File: config.mk
export PLATFORM = ihp-sg13g2
export DESIGN_NAME = bdb_debounce_counter
export DESIGN_NICKNAME = d
export VERILOG_FILES = /design/src/rtl/bdb_debounce_counter.sv
export SDC_FILE = /design/constraint.sdc
export NUM_CORES = 1
export LEC_CHECK = 0
export ABC_AREA = 1
export BUFFER_PORTS_ARGS = -buffer_cell sg13g2_buf_2
export CORE_MARGIN = 20
export CORE_UTILIZATION = 56
export CTS_BUF_LIST = sg13g2_buf_8
export DETAILED_ROUTE_END_ITERATION = 10
export PLACE_DENSITY = 0.8
export SLEW_MARGIN = 10
export SYNTH_ARGS = -nofsm -noshare
export SYNTH_HDL_FRONTEND = slang
export SYNTH_SLANG_ARGS = --single-unit
File: constraint.sdc
create_clock -name clk -period 2.4 [get_ports clk]
set_input_delay 0.48 -clock clk [delete_from_list [all_inputs] [get_ports clk]]
set_output_delay 0.48 -clock clk [all_outputs]
set_load 0.02 [all_outputs]
File: src/rtl/bdb_debounce_counter.sv
// Purpose: debounces an asynchronous button and counts accepted presses. Each press posts a result record with a valid/ready handshake.
// Latency: debounced changes DEBOUNCE_CYCLES+1 edges after the first edge that samples a clean new level. The count and record update on that same edge.
// Backpressure: a press that arrives while a record is still pending overwrites that record and flags overrun; presses are never stalled.
`timescale 1ns/1ps
module bdb_debounce_counter #(
    parameter int DEBOUNCE_CYCLES = 16,
    parameter int COUNT_WIDTH     = 8
) (
    input  logic                   clk,
    input  logic                   reset_n,
    input  logic                   button_raw,
    output logic                   debounced,
    output logic [COUNT_WIDTH-1:0] count,
    output logic                   result_valid,
    input  logic                   result_ready,
    output logic [COUNT_WIDTH-1:0] result_count,
    output logic                   result_overrun
);

    typedef enum logic [1:0] {
        STABLE_LOW  = 2'd0,
        WAIT_HIGH   = 2'd1,
        STABLE_HIGH = 2'd2,
        WAIT_LOW    = 2'd3
    } state_t;

    localparam logic [15:0]            STAB_LIMIT = 16'(DEBOUNCE_CYCLES);
    localparam logic [COUNT_WIDTH-1:0] COUNT_ONE  = COUNT_WIDTH'(1);

    logic                   sync_meta;
    logic                   sync;
    state_t                 state;
    state_t                 state_next;
    logic [15:0]            stab;
    logic [15:0]            stab_next;
    logic [15:0]            stab_inc;
    logic                   press;
    logic [COUNT_WIDTH-1:0] count_inc;

    assign stab_inc  = stab + 16'd1;
    assign count_inc = count + COUNT_ONE;
    assign debounced = (state == STABLE_HIGH) || (state == WAIT_LOW);

    // Two-flop synchronizer. Only sync is allowed to reach the FSM.
    always_ff @(posedge clk or negedge reset_n) begin
        if (!reset_n) begin
            sync_meta <= 1'b0;
            sync      <= 1'b0;
        end else begin
            sync_meta <= button_raw;
            sync      <= sync_meta;
        end
    end

    // Debounce FSM state and stability counter registers.
    always_ff @(posedge clk or negedge reset_n) begin
        if (!reset_n) begin
            state <= STABLE_LOW;
            stab  <= 16'd0;
        end else begin
            state <= state_next;
            stab  <= stab_next;
        end
    end

    // Next-state logic. A single sample at the old level during a WAIT state rejects the bounce.
    always_comb begin
        state_next = state;
        stab_next  = stab;
        press      = 1'b0;
        case (state)
            STABLE_LOW: begin
                if (sync) begin
                    state_next = WAIT_HIGH;
                    stab_next  = 16'd1;
                end
            end
            WAIT_HIGH: begin
                if (!sync) begin
                    state_next = STABLE_LOW;
                    stab_next  = 16'd0;
                end else if (stab_inc == STAB_LIMIT) begin
                    state_next = STABLE_HIGH;
                    stab_next  = 16'd0;
                    press      = 1'b1;
                end else begin
                    stab_next  = stab_inc;
                end
            end
            STABLE_HIGH: begin
                if (!sync) begin
                    state_next = WAIT_LOW;
                    stab_next  = 16'd1;
                end
            end
            WAIT_LOW: begin
                if (sync) begin
                    state_next = STABLE_HIGH;
                    stab_next  = 16'd0;
                end else if (stab_inc == STAB_LIMIT) begin
                    state_next = STABLE_LOW;
                    stab_next  = 16'd0;
                end else begin
                    stab_next  = stab_inc;
                end
            end
            default: begin
                state_next = STABLE_LOW;
                stab_next  = 16'd0;
            end
        endcase
    end

    // Press counter. It wraps naturally at all-ones.
    always_ff @(posedge clk or negedge reset_n) begin
        if (!reset_n) begin
            count <= '0;
        end else if (press) begin
            count <= count_inc;
        end
    end

    // Result record. A press always wins. Overrun is set only if the record it replaces was never accepted.
    always_ff @(posedge clk or negedge reset_n) begin
        if (!reset_n) begin
            result_valid   <= 1'b0;
            result_count   <= '0;
            result_overrun <= 1'b0;
        end else if (press) begin
            result_valid   <= 1'b1;
            result_count   <= count_inc;
            result_overrun <= result_valid && !result_ready;
        end else if (result_valid && result_ready) begin
            result_valid   <= 1'b0;
        end
    end

endmodule

-- Word level (Yosys, flattened, before mapping)
Index checks and enable logic that the tools add are counted.
- eq/ne operators: 8
- muxes and demuxes: 18
- reductions and logical operators: 8
- add/subtract/negate cells: 2
- operators with widths (operator ; count):
    two-way mux 16 bit ; 5
    case mux 16 bit (4 select lines) ; 1
    adder 16 x 1 -> 16 bit (second input constant) ; 1
    equality test 16 x 5 -> 1 bit (second input constant) ; 1
    two-way mux 2 bit ; 6
    adder 8 x 1 -> 8 bit (second input constant) ; 1
    case mux 2 bit (4 select lines) ; 1
    two-way mux 1 bit ; 5
    equality test 2 bit (second input constant) ; 2
    inequality test 2 bit (second input constant) ; 2
    AND reduction 4 bit ; 1
    inequality test 3 x 2 -> 1 bit (second input constant) ; 1
    inequality test 3 bit (second input constant) ; 1
    equality test 2 x 1 -> 1 bit (second input constant) ; 1
    logical AND 1 bit ; 2
    zero test 2 bit ; 1
    AND reduction 2 bit ; 1
    nonzero test 2 bit ; 1
    zero test 1 bit ; 1
    logical OR 1 bit ; 1
- bits in registers: 30
- logic and storage cells: 43
- output and inout bits: 19
- input port bits: 4

-- Logic depth before layout (Yosys ltp)
Gate-level depths: netlist (run 1).
- depth after elaboration: 6
- depth in mapped cells: 17

-- Least setup slack after synthesis (run 1)
Ideal clock, no wire load.
- path type: reg2reg
- start: reg stab[0]
- end: reg result_count[0]
- data arrival time: 1.620 ns
- slack: 0.659 ns
- cell stages (with the launch flop): 12
- library setup time: 0.121 ns
- clock period less this slack: 1.741 ns
- path through: dfrbpq_1 -> nand2_2 -> nor3_2 -> nand4_1 -> nor2_2 -> nand4_1 -> nor3_2 -> nand3_1 -> xor2_1 -> buf_1 -> nand4_1 -> nand2_1
- cells in the longest elaborated chain, start to end: 5
- RTL lines (element ; RTL line ; RTL):
    start, declared ; 34 ; logic [15:0] stab;
    start signal, assigned ; 62 ; stab <= stab_next;
    adder 16 x 1 -> 16 bit ; 40 ; assign stab_inc = stab + 16'd1;
    equality test 16 x 5 -> 1 bit ; 82 ; end else if (stab_inc == STAB_LIMIT) begin
    two-way mux 1 bit ; 82 ;
    two-way mux 1 bit ; 79 ; if (!sync) begin
    two-way mux 1 bit ; 71 ; case (state)
    end signal, assigned ; 131 ; result_count <= count_inc;
    end, declared ; 16 ; output logic [COUNT_WIDTH-1:0] result_count,
Every way passes these cells.
A chain may end at the register's enable or synchronous reset.

-- Worst setup path after layout (run 1)
- start: reg stab[0]
- end: reg result_count[7]
The elaborated chain is that of the path after synthesis.

==> metrics.yaml, run 1 <==
sta:
  period_share_pct: 88.50
  grt_setup_unrepaired: "false"
  hold_violations: 0
  relSlewSlack_pct: 87.25
  drv_fanout: 0
  drv_slew: 0
  tns_ps: 0
  finClkSkew_ps: 2.998
  worstMarginPinSlew_ps: 319.7
  setup_viol: 0
  max_freq_ghz: 0.4708
  fin_crit_ps: 2124
clock_network:
  cts.clk_slew.worst_paths_ps: 20
  numCtsBuffers: 9
  hold_buffers: 0
  cts.sinks: 30
  cts_buffer_depth: 2
  cts-resized-gates: 0
  worstSkewPairLatency_ps: 160
  htreeDepth: 3
  cts-root-buf: "buf_8"
  postCtsSetupBuffers: 0
  cts_tree: "done"
setup_path:
  endpoint: "result_count[7]$_DFFE_PN0P_"
  r2r_end: "result_count[7]$_DFFE_PN0P_"
  r2r_slack_ps: 280
  reg2reg_from: "stab[0]$_DFFE_PN0P_"
  worstPathRequired_ps: 2450
  r2r_cells: 13
  path_class: "reg -> reg"
  startpoint: "stab[0]$_DFFE_PN0P_"
  cp_max_fo: 6
  cp.arrival_ps: 2170
  start_kind: "register"
  critPathCaptureType: "register"
global_route:
  grt_pass1_vias: 1300
  grt-busiest-layer: "Metal2"
  grtUsagemetal3_pct: 8.586
  overflow: 0
  grt_max_degree: 9
  gr-usage-metal2_pct: 15.17
  grt_pass1_wl_um: 7740
  gr-usage-metal4_pct: 0
  grt_util_all_layers_pct: 5.721
  antenna_found_initial: 0
power_and_ir_drop:
  ir_drop_v: 0.002558
  p_leak_nw: 116.4
  p_per_area_mw_per_mm2: 344.3
synthesis:
  synth_warnings: 1
  synthCells: 190
  syn_avg_cell_area_um2: 15.00
  ys_seq_elements: 30
  synth_cell_types: 20
  yosysSeqAreaShare_pct: 51.56
  synth_area_mm2: 0.002850
  syn-num-nets: 194
floorplan:
  rows: 18
  initial_core_util_pct: 58.97
  die_area_mm2: 0.01240
  die_y_um: 111.3
  ioPinCount: 23
  die_w_um: 111.3
  core_mm2: 0.004834
  nWellTaps: 0
placed_design:
  hpwl_um: 3510
  port_buffers: 22
  gp_congestion: 0.5053
route:
  drc: 0
  totalWireLength_um: 4579
  vias: 1295
  routedWlPerCell_um: 20.53
  drt-initial-drc-count: 57
  drtPass1Iterations: 4
  drt-vias-per-instance: 5.807
  ant_nets: 0
outcome:
  status: "completed"
finish:
  num_antenna_cells: 0
  drive_gt1_share_pct: 16.14
  layout_common_cells: "52 x nand2_1, 30 x dfrbpq_1, 22 x buf_2"
  syn2layout_area_growth_pct: 14.32
  num-fill-cells: 235
  final_util_pct: 67.42
  final_common_cell: "nand2_1"
  fin_nets: 227
min_path:
  min_path_type: "reg -> reg"
job:
  drv_cap: 0
flip-flops by register name (all words and copies together) (netlist names):
register and cells:
result_overrun 1, state 2, result_count 8, sync 1, result_valid 1, sync_meta 1
stab 16
worst max-delay path: stages (launching register included):
cell	delay (ps)
dfrbpq_1	220
nand2_2	90
nor3_2	110
nand4_1	200
nor2_2	110
nand4_1	210
nor3_2	180
nand3_1	150
nand2_1	90
nor2b_2	170
nand3_1	230
buf_1	160
nand2_1	50
nand2_1	40
how the worst min path moves through the flow:
stage,slack (ps),from,depth (start not counted),end
2_1_floorplan,180,sync_meta$_DFF_PN0_,0,sync$_DFF_PN0_
3_3_place_gp,190,sync_meta$_DFF_PN0_,0,sync$_DFF_PN0_
3_5_place_dp,190,sync_meta$_DFF_PN0_,0,sync$_DFF_PN0_
4_1_cts,200,sync_meta$_DFF_PN0_,0,sync$_DFF_PN0_
5_1_grt,200,sync_meta$_DFF_PN0_,0,sync$_DFF_PN0_
6_report,200,sync_meta$_DFF_PN0_,0,sync$_DFF_PN0_
cell families (layout without fill, tap and decap cells):
logic type                count (synthesis)  after routing  share of synthesized area, %
and+or+nand+nor                         100            100                         29.47
xor gates and xnor gates                 13             13                         6.620
AOI/OAI and AO/OA                        17             17                         5.411
buffers and inverters                    30             63                         6.938
DFF                                      30             30                         51.56
metal layers:
layer   vias to the layer above  routed length [um]  share of wire (%)
Metal1                      703                   -                  -
Metal2                      562                2563                 56
Metal3                       30                1887                 41
Metal4                        0                 129                2.8
Metal5                        -                   0                  0
per-stage QoR:
stage,instance area (um^2),std cells,hold slack [ps],power [mW],setup WS [ps]
2_1_floorplan,2850,190,183.6,0.7018,658.8
3_3_place_gp,3035,212,186.8,0.7144,421.5
3_5_place_dp,3035,212,191.2,0.7162,301.4
4_1_cts,3259,223,199.2,1.131,296.3
5_1_grt,3259,223,199.2,1.159,11.12
6_report,3259,223,198.4,1.122,276.1
area by class of cell:
type,instances,area (um^2),share of cell area [%]
Sequential cell,30,1470,45.10
Clock inverter,2,10.89,0.3341
Inverter,19,103.4,3.174
Clock buffer,9,212.3,6.514
Multi-Input combinational cell,130,1183,36.30
Timing Repair Buffer,33,279.4,8.575
power by group:
group / total, mW / internal, mW / switching, mW
Combinational: 0.0252 / 0.00690 / 0.0183
Sequential: 0.686 / 0.681 / 0.00402
Clock: 0.411 / 0.276 / 0.135
Total: 1.12 / 0.965 / 0.157
synthesized netlist by cell type (all sizes together):
library cell / count / area share (%)
o21ai: 17 / 5.4
buf: 11 / 3.3
nor2: 12 / 3.2
nor3: 5 / 2.1
nand4: 13 / 5.0
nor2b: 3 / 1.1
nand2: 53 / 14
nand3: 10 / 3.2
xnor2: 9 / 4.6
and2: 1 / 0.32
nand2b: 2 / 0.64
dfrbpq: 30 / 52
xor2: 4 / 2.0
inv: 19 / 3.6
nor4: 1 / 0.38
(Power assumes the default switching activity.)
==> inputs of run 2 (changes only) <==
--- a/config.mk
+++ b/config.mk
@@ -11,7 +11,8 @@
 export CORE_UTILIZATION = 56
 export CTS_BUF_LIST = sg13g2_buf_8
 export DETAILED_ROUTE_END_ITERATION = 10
-export PLACE_DENSITY = 0.8
+export PLACE_DENSITY = 0.88
+export REMOVE_ABC_BUFFERS = 1
 export SLEW_MARGIN = 10
 export SYNTH_ARGS = -nofsm -noshare
 export SYNTH_HDL_FRONTEND = slang
==> constraint.sdc (replaced) <==
create_clock -name clk -period 2.5 [get_ports clk]
set_input_delay 0.5 -clock clk [delete_from_list [all_inputs] [get_ports clk]]
set_output_delay 0.5 -clock clk [all_outputs]
set_load 0.02 [all_outputs]
==> run 2 against run 1 <==
- global-route usage about the same
- wire length up 3.8%
- fmax increased by 0.99%
- non-clock buffer count fell by 1
- clock power shrank 2%
- die area unchanged
- critical path depth shrank 1
- final cell count decreased by 0.45%
- critical endpoint is now result_count[5]$_DFFE_PN0P_
==> metrics.yaml, run 2 (synthesized netlist as in run 1, its figures left out) <==
outcome:
  status: "completed"
global_route:
  grt_pass1_vias: 1256
  grt_max_degree: 9
  grt_pass1_wl_um: 7624
  grt_util_all_layers_pct: 5.696
  overflow: 0
  antenna_found_initial: 0
placed_design:
  gp_congestion: 0.5437
  port_buffers: 22
  place_area_mm2: 0.003028
  dp_cells: 211
  hpwl_um: 3541
  post-place-ws_ps: 412.2
sta:
  relSlewSlack_pct: 86.10
  max_freq_ghz: 0.4755
  setup_viol: 0
  drv_slew: 0
  grt_setup_unrepaired: "false"
  fin_crit_ps: 2103
  finClkSkew_ps: 1.610
  fin_ws_ps: 396.9
  tns_ps: 0
  drv_fanout: 0
  hold_violations: 0
  holdWs_ps: 192.7
  period_share_pct: 84.12
  worstMarginPinSlew_ps: 348.5
clock_network:
  postCtsSetupBuffers: 0
  cts-resized-gates: 0
  cts.sinks: 30
  hold_buffers: 0
  cts.clk_slew.worst_paths_ps: 30
  cts_tree: "done"
  numCtsBuffers: 9
  cts_buffer_depth: 2
  worstSkewPairLatency_ps: 160
  htreeDepth: 3
  cts-root-buf: "buf_8"
route:
  totalWireLength_um: 4753
  drc: 0
  drt-initial-drc-count: 100
  vias: 1306
  drtPass1Iterations: 4
  routedWlPerCell_um: 21.41
  drt-vias-per-instance: 5.883
  ant_nets: 0
floorplan:
  nWellTaps: 0
  rows: 18
  initial_core_util_pct: 58.97
  core_mm2: 0.004834
  die_w_um: 111.3
  die_y_um: 111.3
  ioPinCount: 23
  die_area_mm2: 0.01240
power_and_ir_drop:
  ir_drop_v: 0.006768
  p_per_area_mw_per_mm2: 333.7
  p_leak_nw: 117.5
  swShare_pct: 14.61
  total_power_mw: 1.085
  p_sw_mw: 0.1585
  p_int_mw: 0.9263
  combPwrFrac_pct: 2.3
  clockPowerShare_pct: 37.1
  pwr-share-seq_pct: 60.7
setup_path:
  cp_max_fo: 7
  crit_chain: "nand2_2 > nor3_2 > nand4_1 > nor2_2 > nand4_1 > nor3_2 > nand3_1 > xor2_1 > buf_1 > buf_1 > nand4_1 > nand2_1"
  start_kind: "register"
  critPathCaptureType: "register"
  worstPathRequired_ps: 2540
  cp_common_cell: "nand4_1"
  path_class: "reg -> reg"
  cp.arrival_ps: 2140
  worst_path_max_delay_cell: "dfrbpq_1"
  slowest_delay_ps: 230
finish:
  num-fill-cells: 238
  final_common_cell: "nand2_1"
  top_regs: "stab x16, result_count x8, state x2"
  regArea_mm2: 0.001470
  largest_reg_flops: 16
  final_util_pct: 67.27
  multi_input_area_mm2: 0.001183
  num_antenna_cells: 0
  stdcell_count: 222
  regMostFlops: "stab"
  syn2layout_area_growth_pct: 14.07
  design_area_mm2: 0.003251
  drive_gt1_share_pct: 16.22
  fin_nets: 226
  layout_common_cells: "52 x nand2_1, 30 x dfrbpq_1, 22 x buf_2"
job:
  drv_cap: 0
min_path:
  min_path_type: "reg -> reg"
run 2: cell count changes in the layout (fill, tap and decap cells not counted), sizes merged:
| cell | previous run | this run |
|---|---|---|
| buf | 42 | 41 |
run 2: path summary, 6_finish.rpt:
kind                            cells past startpoint                          end           startpoint  slack, ps
worst max-delay path                               12  result_count[5]$_DFFE_PN0P_  stab[0]$_DFFE_PN0P_        400
worst min register to register                      0               sync$_DFF_PN0_  sync_meta$_DFF_PN0_        190
min in group asynchronous                           1         stab[15]$_DFFE_PN0P_              reset_n        570
worst max register to register                     12  result_count[5]$_DFFE_PN0P_  stab[0]$_DFFE_PN0P_        400
max in group asynchronous                           3          stab[2]$_DFFE_PN0P_              reset_n       1470
worst min-delay path                                0               sync$_DFF_PN0_  sync_meta$_DFF_PN0_        190
run 2: layout make-up:
class / instances / share of cell area (%)
clock buffer: 9 / 6.529
clock inverter: 2 / 0.3348
inverter: 19 / 3.181
multi-input combinational: 130 / 36.38
sequential: 30 / 45.20
timing repair buffer: 32 / 8.371
run 2: metal layers:
layer	global-route usage (%)	vias to the layer above	wire, um
Metal5	0	-	0
Metal4	0.1965	0	249
Metal3	8.061	47	2031
Metal2	15.57	559	2473
Metal1	-	700	-
run 2: critical path, delay by kind of cell, from the launching register on:
family	cells	cell delay (ps)
and+or+nand+nor	9	1280
buffers and inverters	2	360
DFF	1	230
xor gates and xnor gates	1	130
run 2: power by group through the flow:
| stage | registers, mW | clock network [mW] | logic, mW |
|---|---|---|---|
| 2_1_floorplan | 0.663 | 0 | 0.0111 |
| 3_3_place_gp | 0.663 | 0 | 0.0235 |
| 3_5_place_dp | 0.663 | 0 | 0.0245 |
| 4_1_cts | 0.658 | 0.408 | 0.0247 |
| 5_1_grt | 0.659 | 0.428 | 0.0277 |
| 6_report | 0.658 | 0.402 | 0.0247 |
==> inputs of run 3 (changes only) <==
--- a/config.mk
+++ b/config.mk
@@ -8,10 +8,10 @@
 export ABC_AREA = 1
 export BUFFER_PORTS_ARGS = -buffer_cell sg13g2_buf_2
 export CORE_MARGIN = 20
-export CORE_UTILIZATION = 56
+export CORE_UTILIZATION = 53
 export CTS_BUF_LIST = sg13g2_buf_8
 export DETAILED_ROUTE_END_ITERATION = 10
-export PLACE_DENSITY = 0.88
+export PLACE_DENSITY = 0.87
 export REMOVE_ABC_BUFFERS = 1
 export SLEW_MARGIN = 10
 export SYNTH_ARGS = -nofsm -noshare
==> constraint.sdc (replaced) <==
create_clock -name clk -period 1.7 [get_ports clk]
set_input_delay 0.34 -clock clk [delete_from_list [all_inputs] [get_ports clk]]
set_output_delay 0.34 -clock clk [all_outputs]
set_load 0.02 [all_outputs]
==> run 3 against run 2 <==
- the flow now finishes with violations (negative setup slack)
- critical path depth is 11 higher
- setup slack worse by 550 ps
- utilization is 7.6 points higher
- clock power is 48% higher
- clock skew hardly changed
- sequential power is 47% higher
- via count is 20% higher
- flip-flop and latch count stayed put
- non-clock buffer count is 46 higher
- final cell count is 21% higher
- worst hold slack better by 6.8 ps
- power is 49% higher
- largest cell class unchanged
- highest routed layer unchanged
==> metrics.yaml, run 3 (synthesized netlist as in run 1, its figures left out) <==
clock_network:
  cts.clk_slew.worst_paths_ps: 30
  hold_buffers: 0
  cts-root-buf: "buf_8"
  worstSkewPairLatency_ps: 170
  htreeDepth: 3
  cts.sinks: 30
  cts_buffer_depth: 2
  cts_tree: "done"
  numCtsBuffers: 9
setup_path:
  cp_max_fo: 5
  worst-path-buf-inv: 7
  start_kind: "register"
  slowest_delay_ps: 180
  cp_top_family: "simple AND/OR/NAND/NOR gates"
  cp.arrival_ps: 1900
  worst_path_max_delay_cell: "dfrbpq_2"
  worstPathRequired_ps: 1750
  reg2reg_from: "stab[0]$_DFFE_PN0P_"
  r2r_cells: 23
  r2r_slack_ps: -150
  r2r_end: "result_count[5]$_DFFE_PN0P_"
  critPathCaptureType: "register"
  path_class: "reg -> reg"
  crit_chain: "nand2_2 > nor3_2 > nand4_1 > buf_1 > buf_1 > buf_1 > buf_1 > buf_1 > buf_1 > nand2_1 > nand2_2 > nand2_2 > nor2_2 > nand2_2 > nor2_2 > nand2_2 > nor2_2 > nand2_2 > nor2b_2 > nand3_1 > buf_2 > nand2_2 > nand2_2"
  cp_common_cell: "nand2_2"
placed_design:
  post-place-ws_ps: -78.71
  dp_cells: 226
  port_buffers: 22
  hpwl_um: 3597
  gp_congestion: 0.4746
  place_area_mm2: 0.003139
min_path:
  hold-path-cell-count: 0
  hp-start: "sync_meta$_DFF_PN0_"
  hold_end: "sync$_DFF_PN0_"
  min_path_type: "reg -> reg"
power_and_ir_drop:
  p_leak_nw: 106.6
  total_power_mw: 1.618
  ir_drop_v: 0.004456
  p_per_area_mw_per_mm2: 435.1
sta:
  setup_viol: 14
  drv_fanout: 0
  max_freq_ghz: 0.5396
  hold_violations: 0
  fin_crit_ps: 1853
  relSlewSlack_pct: 90.73
  worstMarginPinSlew_ps: 232.5
  drv_slew: 0
  grt_setup_unrepaired: "true"
  fin_ws_ps: -153.3
  finClkSkew_ps: 2.054
  period_share_pct: 109.0
  holdWs_ps: 199.4
route:
  drt-vias-per-instance: 5.847
  drc: 0
  ant_nets: 0
  vias: 1567
  drtPass1Iterations: 4
  totalWireLength_um: 5999
  routedWlPerCell_um: 22.38
  drt-initial-drc-count: 128
finish:
  largest_reg_flops: 16
  top_regs: "stab x16, result_count x8, state x2"
  drive_gt1_share_pct: 29.10
  design_area_mm2: 0.003718
  regMostFlops: "stab"
  syn2layout_area_growth_pct: 30.43
  stdcell_count: 268
  fin_nets: 272
  num_antenna_cells: 0
  final_common_cell: "buf_1"
  layout_common_cells: "45 x buf_1, 32 x buf_2, 30 x nand2_1"
floorplan:
  initial_core_util_pct: 57.42
  die_area_mm2: 0.01284
  ioPinCount: 23
  nWellTaps: 0
  rows: 18
  die_w_um: 113.3
  die_y_um: 113.3
  core_mm2: 0.004964
global_route:
  overflow: 0
  grt_pass1_vias: 1522
  grt_util_all_layers_pct: 6.770
  grt_pass1_wl_um: 9475
  grt_max_degree: 9
  antenna_found_initial: 0
job:
  drv_cap: 0
outcome:
  status: "finished with violations"
  violations: "negative setup slack"
run 3: changes by cell type in the layout (fill, tap and decap cells not counted), moves of 3 or more:
cell	change
buf_1	+35
dfrbpq_1	-3
nor2_2	+3
nand2_1	-22
dfrbpq_2	+3
nand2_2	+22
buf_2	+10
nor2_1	-3
run 3: layout make-up:
cell class,instances,area [um^2]
Inverter,19,107.1
Clock inverter,2,10.89
Multi-Input combinational cell,130,1281
Fill cell,196,1246
Clock buffer,9,212.3
Sequential cell,30,1475
Timing Repair Buffer,78,631.4
run 3: power breakdown:
group	total [mW]	switching (mW)	internal, mW
registers	0.968	0.00416	0.964
clock network	0.595	0.204	0.390
logic	0.0552	0.0345	0.0206
run 3: metal layers:
layer	up-vias	wire (um)	GRT usage, %
Metal1	792	-	-
Metal2	716	3221	19.22
Metal3	59	2429	9.187
Metal4	0	348	0
Metal5	-	0	0
run 3: how the worst max path moves through the flow:
stage | slack [ps] | depth (start not counted) | from | end
2_1_floorplan | -330 | 11 | stab[0]$_DFFE_PN0P_ | result_count[0]$_DFFE_PN0P_
3_3_place_gp | 70 | 12 | stab[0]$_DFFE_PN0P_ | result_count[2]$_DFFE_PN0P_
3_5_place_dp | -80 | 14 | stab[0]$_DFFE_PN0P_ | result_count[5]$_DFFE_PN0P_
4_1_cts | -70 | 14 | stab[1]$_DFFE_PN0P_ | result_count[5]$_DFFE_PN0P_
5_1_grt | -330 | 23 | stab[3]$_DFFE_PN0P_ | result_count[7]$_DFFE_PN0P_
6_report | -150 | 23 | stab[0]$_DFFE_PN0P_ | result_count[5]$_DFFE_PN0P_
run 3: per-stage QoR:
stage / utilization [%] / TNS, ps
after detailed placement: 63.23 / -633.3
after floorplan: - / -3480
after global routing: 74.89 / -4227
final: 74.89 / -1757
after global placement: 63.23 / 0
after CTS: 73.39 / -849.1
run 3: timing repair:
item / CTS / global route
pin swaps: 8 / 13
setup buffers: 32 / 12
gates resized for setup: 17 / 25
endpoints found under the setup margin: 13 / 17
